===== src/rtl/alu_cmd_sequencer.sv =====
//-----------------------------------------------------------------------------
// alu_cmd_sequencer
//
// Upstream command stage of the ALU. Accepts 12-bit command words on a run
// strobe, decodes them, and either loads an immediate into the 4 x DATA_WIDTH
// operand register file or drives the ALU with registered operands and
// writes the ALU result back. One command is processed at a time through an
// IDLE -> DECODE (-> EXEC) state machine.
//
// Command encoding:
//   cmd[11]    = 0  : ALU op  [10:8] op, [7:6] rd, [5:4] rs1, [3:2] rs2,
//                             [1:0] reserved, must be 00 (else illegal)
//   cmd[11:10] = 10 : LOADI   [9:8] rd, [7:0] imm ; rd = zero-extended imm
//   cmd[11:10] = 11 : SHL8I   [9:8] rd, [7:0] imm ; rd = (rd << 8) | imm
//
// Ports:
//   clk          in   system clock, rising edge
//   rst          in   synchronous, active-high reset
//   command      in   12-bit command word, sampled when run && ready
//   run          in   command strobe, one command per high cycle
//   ready        out  high while the sequencer is idle
//   alu_op_code  out  registered ALU op code
//   data_a       out  registered ALU operand A
//   data_b       out  registered ALU operand B
//   y            in   ALU result (combinational from data_a/data_b/op)
//   O, C, Z, N   in   ALU flags
//   done         out  one-cycle pulse when a command retires
//   result       out  value written to rd by the last retired command
//   illegal_cmd  out  one-cycle pulse when a command is rejected
//   cmd_overflow out  sticky; set when run arrives while busy
//   status       out  {O,C,Z,N} of the last ALU retire (STATUS_REG_EN only)
//
// Optional feature macro: STATUS_REG_EN
//   Defined   : status port exists and captures the ALU flags on ALU retire.
//   Undefined : no status port, the flag inputs are ignored.
//-----------------------------------------------------------------------------
module alu_cmd_sequencer #(
    parameter int DATA_WIDTH = 32
) (
    input  logic                  clk,
    input  logic                  rst,
    input  logic [11:0]           command,
    input  logic                  run,
    output logic                  ready,
    output logic [2:0]            alu_op_code,
    output logic [DATA_WIDTH-1:0] data_a,
    output logic [DATA_WIDTH-1:0] data_b,
    input  logic [DATA_WIDTH-1:0] y,
    input  logic                  O,
    input  logic                  C,
    input  logic                  Z,
    input  logic                  N,
    output logic                  done,
    output logic [DATA_WIDTH-1:0] result,
    output logic                  illegal_cmd,
    output logic                  cmd_overflow
`ifdef STATUS_REG_EN
    ,
    output logic [3:0]            status
`endif
);

    // The immediate width is tied to the command encoding.
    localparam int IMM_WIDTH = 8;

    typedef enum logic [1:0] {
        IDLE   = 2'd0,
        DECODE = 2'd1,
        EXEC   = 2'd2
    } state_t;

    state_t                state;
    logic [11:0]           cmd_reg;
    logic [DATA_WIDTH-1:0] regs [4];

    // Decoded fields of the latched command
    logic                  is_alu;
    logic                  is_shl;
    logic [2:0]            alu_op;
    logic [1:0]            alu_rd;
    logic [1:0]            alu_rs1;
    logic [1:0]            alu_rs2;
    logic [1:0]            alu_rsvd;
    logic [1:0]            imm_rd;
    logic [IMM_WIDTH-1:0]  imm;
    logic [DATA_WIDTH-1:0] imm_value;

    assign ready = (state == IDLE);

    // Field extraction. The immediate write value is computed here so the
    // FSM only has to pick the destination; SHL8I drops the top byte of rd.
    always_comb begin
        is_alu    = ~cmd_reg[11];
        is_shl    = cmd_reg[10];
        alu_op    = cmd_reg[10:8];
        alu_rd    = cmd_reg[7:6];
        alu_rs1   = cmd_reg[5:4];
        alu_rs2   = cmd_reg[3:2];
        alu_rsvd  = cmd_reg[1:0];
        imm_rd    = cmd_reg[9:8];
        imm       = cmd_reg[IMM_WIDTH-1:0];
        imm_value = {{(DATA_WIDTH-IMM_WIDTH){1'b0}}, imm};
        if (is_shl) begin
            imm_value = {regs[imm_rd][DATA_WIDTH-IMM_WIDTH-1:0], imm};
        end
    end

    // Main sequencer. done and illegal_cmd default low every cycle so they
    // only pulse for the single cycle after the edge that sets them. The
    // overflow flag watches run independently of the state transitions.
    always_ff @(posedge clk) begin
        if (rst) begin
            state        <= IDLE;
            cmd_reg      <= '0;
            for (int i = 0; i < 4; i++) begin
                regs[i] <= '0;
            end
            data_a       <= '0;
            data_b       <= '0;
            alu_op_code  <= '0;
            result       <= '0;
            done         <= 1'b0;
            illegal_cmd  <= 1'b0;
            cmd_overflow <= 1'b0;
        end else begin
            done        <= 1'b0;
            illegal_cmd <= 1'b0;

            if (run && !ready) begin
                cmd_overflow <= 1'b1;
            end

            case (state)
                IDLE: begin
                    if (run) begin
                        cmd_reg <= command;
                        state   <= DECODE;
                    end
                end

                DECODE: begin
                    if (!is_alu) begin
                        regs[imm_rd] <= imm_value;
                        result       <= imm_value;
                        done         <= 1'b1;
                        state        <= IDLE;
                    end else if (alu_rsvd != 2'b00) begin
                        // Rejected: operand/op registers keep their values.
                        illegal_cmd <= 1'b1;
                        state       <= IDLE;
                    end else begin
                        data_a      <= regs[alu_rs1];
                        data_b      <= regs[alu_rs2];
                        alu_op_code <= alu_op;
                        state       <= EXEC;
                    end
                end

                EXEC: begin
                    regs[alu_rd] <= y;
                    result       <= y;
                    done         <= 1'b1;
                    state        <= IDLE;
                end

                default: begin
                    state <= IDLE;
                end
            endcase
        end
    end

`ifdef STATUS_REG_EN
    // Flags are captured only when an ALU command retires.
    always_ff @(posedge clk) begin
        if (rst) begin
            status <= 4'b0000;
        end else if (state == EXEC) begin
            status <= {O, C, Z, N};
        end
    end
`else
    logic unused_flags;
    assign unused_flags = ^{O, C, Z, N};
`endif

endmodule


===== config.mk =====
export PLATFORM = asap7
export DESIGN_NAME = alu_cmd_sequencer
export DESIGN_NICKNAME = d
export VERILOG_FILES = /design/src/rtl/alu_cmd_sequencer.sv
export SDC_FILE = /design/constraint.sdc
export NUM_CORES = 1
export LEC_CHECK = 0
export BUFFER_PORTS_ARGS = -buffer_cell BUFx3_ASAP7_75t_R
export CAP_MARGIN = 5
export CORE_ASPECT_RATIO = 1.1
export CORE_MARGIN = 1.5
export CORE_UTILIZATION = 60
export CORNER = TC
export DETAILED_ROUTE_END_ITERATION = 6
export GPL_TIMING_DRIVEN = 1
export PLACE_DENSITY_LB_ADDON = 0.1
export SYNTH_ARGS = -nofsm -noshare
export SYNTH_HDL_FRONTEND = slang
export SYNTH_SLANG_ARGS = --single-unit

===== constraint.sdc =====
# times in ps, capacitances in fF
create_clock -name clk -period 290 [get_ports clk]
set_input_delay 58 -clock clk [delete_from_list [all_inputs] [get_ports clk]]
set_output_delay 58 -clock clk [all_outputs]
set_load 1 [all_outputs]

==> impl_metrics.env, run 1 <==
export IMPL_grt_overflow=0
export IMPL_rsz0062_at_grt="yes"
export IMPL_synthCells=1467
export IMPL_hold_class="in2reg"
export IMPL_core_sq_um=309
export IMPL_drtIter0Drc=449
export IMPL_regToRegSetupSlack_ps=-6
export IMPL_fin_util=0.685
export IMPL_setup_ws_ps=-5.63
export IMPL_gp_congestion=0.558
export IMPL_worstMarginPinSlew_ps=230
export IMPL_diodes=0
export IMPL_largest_register="regs"
export IMPL_fmax_mhz=3380
export IMPL_synth_area_sq_um=188
export IMPL_switchingPower_mw=0.625
export IMPL_period_needed_ps=296
export IMPL_crit_family="compound AO/OA/AOI/OAI gates"
export IMPL_ant_nets=0
export IMPL_cts_sinks=246
export IMPL_row_count=68
export IMPL_synth_cell_type_count=32
export IMPL_drv_slew=0
export IMPL_pwr_share_clk=0.323
export IMPL_finalCritPeriodShare=1.02
export IMPL_synth_area_top_cells="DFFHQNx1 38%, OA211x2 16%, NAND2x1 8.4%, OA21x2 7.4%, BUFx2 4.3%"
export IMPL_die_area_sq_um=428
export IMPL_worstHoldEndpoint="cmd_reg[6]$_SDFFE_PP0P_"
export IMPL_wirelength_microns=4780
export IMPL_crit_chain="BUFx3 -> OR4x1 -> AO21x2 -> BUFx6f -> AO22x1 -> OA21x2"
export IMPL_vias=14503
export IMPL_rr_endpoint="regs[2][11]$_SDFFCE_PN0P_"
export IMPL_power_mw=2.39
export IMPL_skew_ps=8.57
export IMPL_timing_rr_start="state[0]$_SDFFE_PP0P_"
export IMPL_ff_latch_area_sq_um=71.8
export IMPL_slowest_delay_ps=59
export IMPL_cts_buffers=29
export IMPL_finalHoldViolations=0
export IMPL_drv_cap=0
export IMPL_clk_pin_slew_ps=16
export IMPL_clock_latency_ps=102
export IMPL_path_class="reg2reg"
export IMPL_track_usage=0.128
export IMPL_seqPwrFrac=0.471
export IMPL_final_common_cell="OA211x2"
export IMPL_multiInputGateArea_sq_um=96.0
export IMPL_synth_top_area_frac=0.382
export IMPL_io_buffers=149
export IMPL_intPower_mw=1.77
export IMPL_cp_end_kind="flop"
export IMPL_dp_hpwl_microns=3030
export IMPL_yosysTopAreaCell="DFFHQNx1"
export IMPL_reg2reg_depth=6
export IMPL_holdPathStages=3
export IMPL_largest_reg_flops=128
export IMPL_ys_seq_area_frac=0.382
export IMPL_grt_pass1_wl_microns=6980
export IMPL_areaGrowthSynthToFinish_pct=12.7
export IMPL_drive_gt1_frac=0.463
export IMPL_root_buffer="BUFx4"
export IMPL_run_status="finished, violations left"
export IMPL_critPathBufInv=2
export IMPL_drc=0
export IMPL_synth_seq_cells=246
export IMPL_io_pins=154
export IMPL_max_slew_margin=0.280
export IMPL_fillers=1701
export IMPL_die_y_microns=21.6
export IMPL_arrival_ps=390
export IMPL_ys_flop_type="DFFHQNx1"
export IMPL_critPathLaunch="state[0]$_SDFFE_PP0P_"
export IMPL_postSynthAreaPerCell_sq_um=0.128
export IMPL_hold_start="command[6]"
export IMPL_fin_nets=1645
export IMPL_die_w_microns=19.9
export IMPL_peakVddDrop_mv=3.88
export IMPL_crit_required_ps=384
export IMPL_wire_per_inst_microns=2.74
export IMPL_cpMaxStageDelayCell="DFFHQNx1"
export IMPL_synthArstFlopShare=0
export IMPL_p_leak_nw=225
export IMPL_yosysWarnings=1
export IMPL_syn_nets=1518
export IMPL_ctsHtreeMaxLevel=1
export IMPL_grt_max_degree=121
export IMPL_via_per_inst=8.31
export IMPL_violations="setup timing"
export IMPL_pwr_share_comb=0.206
export IMPL_hold_slack_ps=5.72
export IMPL_mostFrequentLayoutCells="256 x OA211x2, 243 x DFFHQNx1, 181 x INVx1, 180 x NAND2x1, 179 x BUFx3"
export IMPL_critPathLaunchType="flop"
export IMPL_dr_pass1_iters=4
export IMPL_power_density_nw_per_um2=11300
export IMPL_initial_utilization=0.608
export IMPL_cts_tree="done"
export IMPL_clockBufferDepth=3
export IMPL_setup_violations=32
export IMPL_path_max_fanout=33
export IMPL_swShare=0.262
export IMPL_first_global_vias=12806
==> metrics by stage <==
| step | instances | setup slack (ps) | TNS (ps) | cell area, sq um |
|---|---|---|---|---|
| detailed placement | 1667 | -0.767 | -1.28 | 201 |
| global placement | 1667 | 4.61 | 0 | 201 |
| CTS | 1734 | -2.93 | -2.93 | 210 |
| floorplan | 1467 | 16.6 | 0 | 188 |
| finish | 1745 | -5.63 | -77.2 | 212 |
| global route | 1745 | -6.74 | -167 | 212 |
==> layer usage <==
layer	vias to the layer above	wire length (microns)	track usage
M5	0	119	0.0209
M2	7879	1600	0.288
M3	1082	2480	0.283
M1	5404	-	-
M4	138	575	0.0252
M7	-	0	0
M6	0	0	0
==> worst max-delay path by stage <==
stage | endpoint | slack, ps | cells after the start
2_1_floorplan | regs[1][14]$_SDFFCE_PN0P_ | 17 | 8
3_3_place_gp | regs[2][20]$_SDFFCE_PN0P_ | 5 | 7
3_5_place_dp | regs[2][20]$_SDFFCE_PN0P_ | -0.8 | 7
4_1_cts | ready | -3 | 4
5_1_grt | regs[2][9]$_SDFFCE_PN0P_ | -7 | 8
6_report | regs[2][11]$_SDFFCE_PN0P_ | -6 | 6
==> layout make-up <==
class,instances,share of cell area
inverters,184,0.0384
clock buffers,46,0.0315
flip-flops and latches,246,0.339
repair buffers,242,0.119
well taps,136,0.0187
multi-input cells,891,0.453
==> power groups by stage <==
stage / combinational, mW / clock (mW) / sequential [mW]
detailed placement: 0.472 / 0 / 1.16
CTS: 0.483 / 0.772 / 1.13
floorplan: 0.377 / 0 / 1.15
global route: 0.512 / 0.806 / 1.13
finish: 0.493 / 0.772 / 1.13
global placement: 0.467 / 0 / 1.16
==> cell usage after synthesis, types with 4 or more instances <==
| library cell | count |
|---|---|
| OA211x2 | 256 |
| DFFHQNx1 | 246 |
| INVx1 | 181 |
| NAND2x1 | 180 |
| OA21x2 | 137 |
| BUFx2 | 112 |
| OR3x1 | 68 |
| AO21x1 | 66 |
| AO22x1 | 33 |
| OAI21x1 | 32 |
| AO31x2 | 24 |
| OAI22x1 | 23 |
| BUFx3 | 22 |
| AO21x2 | 21 |
| AND3x1 | 12 |
| AND4x1 | 9 |
| NOR2x1 | 9 |
| AO32x1 | 8 |
| BUFx6f | 6 |
| BUFx12f | 4 |
==> worst reg2reg max path, stage by stage (launching register included) <==
cell and delay [ps]:
DFFHQNx1 59, BUFx3 30, OR4x1 47, AO21x2 44, BUFx6f 35, AO22x1 55, OA21x2 20
==> cells by family (layout without fill, tap and decap cells) <==
logic type / Yosys count / count (layout) / synth area share
flip-flops: 246 / 246 / 0.382
AO/OA/AOI/OAI: 603 / 603 / 0.373
buffers and inverters: 330 / 472 / 0.108
AND/OR/NAND/NOR: 288 / 288 / 0.137
==> repair_timing <==
item,in CTS,in global routing
hold endpoints to repair,15,4
setup buffers,7,3
gates cloned,1,4
hold buffers,13,5
pin swaps,1,24
setup endpoints to repair,1,87
gates resized for setup,5,17
Power figures use the tool's default switching activity.
==> inputs of run 2 (changes only) <==
- CORE_UTILIZATION: 60 -> 54
- clock period: 290 -> 260 ps (I/O delays scaled with it)
==> impl_metrics.env, run 2 (synthesis results as in run 1) <==
export IMPL_run_status="finished, violations left"
export IMPL_violations="setup timing"
export IMPL_die_y_microns=22.6
export IMPL_drv_cap=0
export IMPL_drv_slew=0
export IMPL_clk_pin_slew_ps=17
export IMPL_initial_utilization=0.544
export IMPL_io_pins=154
export IMPL_drive_gt1_frac=0.514
export IMPL_p_leak_nw=259
export IMPL_worstMarginPinSlew_ps=168
export IMPL_drc=0
export IMPL_drtIter0Drc=377
export IMPL_path_class="reg2reg"
export IMPL_ant_nets=0
export IMPL_dr_pass1_iters=4
export IMPL_arrival_ps=400
export IMPL_track_usage=0.127
export IMPL_largest_register="regs"
export IMPL_cts_tree="done"
export IMPL_crit_chain="BUFx3 -> INVx2 -> OR5x2 -> BUFx6f -> BUFx12f -> OR3x1 -> OA211x2"
export IMPL_max_slew_margin=0.476
export IMPL_hold_slack_ps=8.47
export IMPL_tns_ps=-7004
export IMPL_grt_pass1_wl_microns=7550
export IMPL_cts_sinks=246
export IMPL_crit_required_ps=355
export IMPL_wire_per_inst_microns=2.80
export IMPL_grt_overflow=0
export IMPL_finalHoldViolations=0
export IMPL_rsz0062_at_grt="yes"
export IMPL_fin_util=0.663
export IMPL_vias=15479
export IMPL_fin_nets=1771
export IMPL_fillers=1763
export IMPL_regToRegSetupSlack_ps=-45
export IMPL_setup_violations=228
export IMPL_critPathBufInv=4
export IMPL_wirelength_microns=5290
export IMPL_mostFrequentLayoutCells="256 x OA211x2, 243 x DFFHQNx1, 215 x BUFx3, 180 x INVx1, 177 x NAND2x1"
export IMPL_period_needed_ps=305
export IMPL_gp_congestion=0.566
export IMPL_skew_ps=9.67
export IMPL_peakVddDrop_mv=4.33
export IMPL_path_max_fanout=5
export IMPL_diodes=0
export IMPL_finalCritPeriodShare=1.17
export IMPL_core_sq_um=345
export IMPL_dp_worst_setup_slack_ps=-22.6
export IMPL_cp_end_kind="flop"
export IMPL_grt_max_degree=74
export IMPL_critPathLaunchType="flop"
export IMPL_ctsHtreeMaxLevel=1
export IMPL_areaGrowthSynthToFinish_pct=21.9
export IMPL_power_density_nw_per_um2=12600
export IMPL_cpMaxStageDelayCell="OR5x2"
export IMPL_row_count=72
export IMPL_cts_buffers=31
export IMPL_setup_ws_ps=-44.9
export IMPL_die_w_microns=20.8
export IMPL_first_global_vias=13196
export IMPL_via_per_inst=8.19
export IMPL_hold_class="in2reg"
export IMPL_crit_family="simple AND/OR/NAND/NOR gates"
export IMPL_io_buffers=149
export IMPL_die_area_sq_um=469
export IMPL_fmax_mhz=3280
export IMPL_slowest_delay_ps=72
export IMPL_clockBufferDepth=3
export IMPL_largest_reg_flops=128
export IMPL_dp_hpwl_microns=3240
export IMPL_final_common_cell="OA211x2"
export IMPL_root_buffer="BUFx4"
export IMPL_clock_latency_ps=107
==> run 2: cell count changes in the layout (fill, tap and decap cells not counted), moves of 4 or more <==
cell	change
BUFx6f	+37
AO21x2	+5
BUFx2	+30
BUFx3	+36
AO32x2	+4
AO32x1	-4
BUFx4f	+11
AO21x1	-4
BUFx12f	+15
==> run 2: tightest hold or removal path: stages <==
cell	delay, ps
BUFx3	14
AO32x1	25
AND4x1	21
AO21x1	17
==> run 2: per-layer routing <==
layer,part of all wire,up-vias,routed length [microns],GRT usage
M6,0,4,0,0
M1,-,5668,-,-
M2,0.35,8461,1830,0.287
M4,0.12,170,626,0.0278
M7,0.00076,-,4,0.000841
M5,0.030,4,160,0.0280
M3,0.50,1172,2660,0.272
==> run 2: final cells by class <==
| class | instances | area, sq um | area share |
|---|---|---|---|
| clock buffer | 54 | 8.19 | 0.0358 |
| clock inverter | 4 | 0.335 | 0.00146 |
| inverter | 184 | 8.14 | 0.0355 |
| multi-input combinational | 892 | 96.8 | 0.423 |
| sequential | 246 | 71.8 | 0.314 |
| tap | 144 | 4.20 | 0.0183 |
| timing repair buffer | 365 | 39.5 | 0.173 |
==> run 2: path summary, 6_finish.rpt <==
check / startpoint / endpoint / cells past startpoint
setup / recovery: cmd_reg[11]$_SDFFE_PP0P_ / data_a[15]$_SDFFE_PP0P_ / 7
hold / removal: y[2] / regs[3][2]$_DFFE_PP_ / 4
setup reg to reg: cmd_reg[11]$_SDFFE_PP0P_ / data_a[15]$_SDFFE_PP0P_ / 7
hold reg to reg: cmd_reg[1]$_SDFFE_PP0P_ / state[1]$_SDFFE_PP0P_ / 1
==> run 2: through the flow <==
step	area [sq um]	cells	power [mW]
final	229	1889	2.89
after global routing	229	1889	2.95
after CTS	225	1867	2.87
after detailed placement	205	1716	1.84
after global placement	205	1716	1.83
after floorplan	189	1467	1.71
==> run 2: power by group <==
group	switching (mW)	leakage (nW)	internal, mW	total [mW]
clock network	0.433	11.2	0.589	1.02
logic	0.292	193	0.318	0.611
registers	0.0313	54.9	1.22	1.25
total	0.757	259	2.13	2.89
==> run 2: timing repair <==
action                     4_1_cts  5_1_grt
pin swaps                        7       20
hold buffers                    51        1
resized for setup              103       47
setup buffers                   19       18
gates cloned                    23        7
hold endpoints to repair        87        2
setup endpoints to repair      213      230
==> inputs of run 3 (changes only) <==
- ABC_AREA: unset -> 1
- CORE_UTILIZATION: 54 -> 65
- HOLD_SLACK_MARGIN: unset -> 8.0
- clock period: 260 -> 395 ps (I/O delays scaled with it)
==> impl_metrics.env, run 3 <==
export IMPL_run_status="finished, final reports clean"
export IMPL_dr_pass1_iters=4
export IMPL_grt_max_degree=69
export IMPL_io_buffers=149
export IMPL_p_leak_nw=219
export IMPL_fin_util=0.733
export IMPL_largest_register="regs"
export IMPL_gp_congestion=0.562
export IMPL_ff_latch_area_sq_um=71.8
export IMPL_skew_ps=7.93
export IMPL_cts_hold_buffers_added=13
export IMPL_fillers=1694
export IMPL_row_count=67
export IMPL_syn_nets=1808
export IMPL_hold_class="in2reg"
export IMPL_regToRegSetupSlack_ps=37
export IMPL_final_common_cell="NAND2x1"
export IMPL_holdPathStages=3
export IMPL_setup_violations=0
export IMPL_vias=15046
export IMPL_clockBufferDepth=3
export IMPL_core_sq_um=302
export IMPL_cts_resized=0
export IMPL_grt_pass1_wl_microns=7290
export IMPL_synth_seq_cells=246
export IMPL_power_density_nw_per_um2=7570
export IMPL_ant_nets=0
export IMPL_cts_tree="done"
export IMPL_crit_required_ps=482
export IMPL_track_usage=0.134
export IMPL_wl_m4_microns=634
export IMPL_ctsHtreeMaxLevel=1
export IMPL_drc=0
export IMPL_synth_commonest_cells="395 x NAND2x1, 288 x AO21x1, 259 x INVx1, 246 x DFFHQNx1, 154 x OA21x2"
export IMPL_cp_common_cell="NAND2x1"
export IMPL_rsz0062_at_grt="no"
export IMPL_multiInputGateArea_sq_um=108
export IMPL_tns_ps=0
export IMPL_yosysTopAreaCell="DFFHQNx1"
export IMPL_root_buffer="BUFx4"
export IMPL_clk_pin_slew_ps=18
export IMPL_synth_area_sq_um=201
export IMPL_critPathLaunchType="flop"
export IMPL_grt_overflow=0
export IMPL_die_area_sq_um=423
export IMPL_synth_top_area_frac=0.358
export IMPL_die_w_microns=19.7
export IMPL_drv_slew=0
export IMPL_worstMarginPinSlew_ps=203
export IMPL_m2_length_microns=1580
export IMPL_path_class="reg2reg"
export IMPL_die_y_microns=21.4
export IMPL_finalCritPeriodShare=0.907
export IMPL_peakVddDrop_mv=5.06
export IMPL_cts_setup_buffers=0
export IMPL_wire_per_inst_microns=2.34
export IMPL_mostFrequentLayoutCells="395 x NAND2x1, 288 x AO21x1, 254 x INVx1, 243 x DFFHQNx1, 187 x BUFx3"
export IMPL_ys_seq_area_frac=0.358
export IMPL_fmax_mhz=2790
export IMPL_via_per_inst=7.38
export IMPL_reg2reg_depth=9
export IMPL_wirelength_microns=4770
export IMPL_dp_hpwl_microns=3240
export IMPL_cp_end_kind="flop"
export IMPL_ys_flop_type="DFFHQNx1"
export IMPL_path_max_fanout=18
export IMPL_period_needed_ps=358
export IMPL_synthCells=1757
export IMPL_clock_latency_ps=103
export IMPL_diodes=0
export IMPL_fin_nets=1933
export IMPL_yosysWarnings=1
export IMPL_first_global_vias=13583
export IMPL_slowest_delay_ps=77
export IMPL_drv_cap=0
export IMPL_cts_sinks=246
export IMPL_max_slew_margin=0.367
export IMPL_initial_utilization=0.664
export IMPL_io_pins=154
export IMPL_cts_buffers=29
export IMPL_postSynthAreaPerCell_sq_um=0.114
export IMPL_synth_most_common_cell="NAND2x1"
export IMPL_finalHoldViolations=0
export IMPL_arrival_ps=445
export IMPL_areaGrowthSynthToFinish_pct=10.4
export IMPL_drtIter0Drc=231
export IMPL_wl_m3_microns=2430
export IMPL_crit_chain="INVx1 -> NOR2x2 -> NAND3x1 -> NAND2x1 -> INVx1 -> AOI21x1 -> BUFx3 -> NAND2x1 -> NAND2x1"
export IMPL_cpMaxStageDelayCell="DFFHQNx1"
export IMPL_synth_cell_type_count=25
export IMPL_synth_area_top_cells="DFFHQNx1 36%, NAND2x1 17%, AO21x1 13%, OA21x2 7.8%, OAI21x1 7.4%"
export IMPL_drive_gt1_frac=0.260
export IMPL_synthArstFlopShare=0
export IMPL_largest_reg_flops=128
run 3: changes by cell type in the layout (fill, tap and decap cells not counted), moves of 30 or more:
| cell | previous run | this run |
|---|---|---|
| INVx1 | 180 | 254 |
| AO22x1 | 30 | 0 |
| NAND2x1 | 177 | 395 |
| AO21x1 | 60 | 288 |
| OA211x2 | 256 | 0 |
| AOI21x1 | 2 | 32 |
| BUFx6f | 69 | 10 |
| OAI21x1 | 32 | 128 |
| OR3x1 | 66 | 24 |
run 3: worst max-delay path: cells and delay by family, from the launching register on:
family	cells	cell delay, ps
AND/OR/NAND/NOR	5	122
buffers and inverters	3	112
flip-flops	1	77
AO/OA/AOI/OAI	1	21
run 3: final timing paths:
check,startpoint,end
worst min-delay path,command[4],cmd_reg[4]$_SDFFE_PP0P_
worst min register to register,regs[1][5]$_SDFFCE_PN0P_,regs[1][5]$_SDFFCE_PN0P_
worst max register to register,state[0]$_SDFFE_PP0P_,regs[2][29]$_SDFFCE_PN0P_
worst max-delay path,state[0]$_SDFFE_PP0P_,regs[2][29]$_SDFFCE_PN0P_
run 3: logic make-up (layout without fill, tap and decap cells):
kind of cell | Yosys count | count (layout) | synth area share
AOI/OAI and AO/OA | 611 | 611 | 0.304
xor gates and xnor gates | 1 | 1 | 0.000800
buffers and inverters | 385 | 532 | 0.105
DFF | 246 | 246 | 0.358
and+or+nand+nor | 514 | 514 | 0.233
run 3: metrics by stage:
stage,worst slack [ps],instances,area (sq um),hold slack (ps),power (mW)
after floorplan,90.6,1757,201,54.4,1.06
after global placement,35.2,1971,213,56.4,1.12
after detailed placement,31.0,1971,213,56.9,1.13
after CTS,43.7,2037,221,8.40,1.68
after global routing,27.3,2038,221,9.65,1.71
final,36.7,2038,221,14.6,1.68
run 3: layout make-up:
| type | instances | area share |
|---|---|---|
| clock buffer | 52 | 0.0309 |
| clock inverter | 1 | 0.000329 |
| inverter | 266 | 0.0533 |
| multi-input combinational | 1126 | 0.487 |
| sequential | 246 | 0.324 |
| tap | 134 | 0.0176 |
| timing repair buffer | 213 | 0.0869 |
run 3: power breakdown:
| group | internal [mW] | switching (mW) | total [mW] |
|---|---|---|---|
| combinational | 0.138 | 0.182 | 0.321 |
| sequential | 0.774 | 0.0115 | 0.786 |
| clock | 0.307 | 0.263 | 0.570 |
| total | 1.22 | 0.457 | 1.68 |
run 3: layer usage:
layer / track usage / share of wire / vias to the layer above
M6: 0 / 0 / 0
M3: 0.291 / 0.51 / 1103
M1: - / - / 5810
M5: 0.0231 / 0.026 / 0
M4: 0.0295 / 0.13 / 139
M7: 0 / 0 / -
M2: 0.301 / 0.33 / 7994
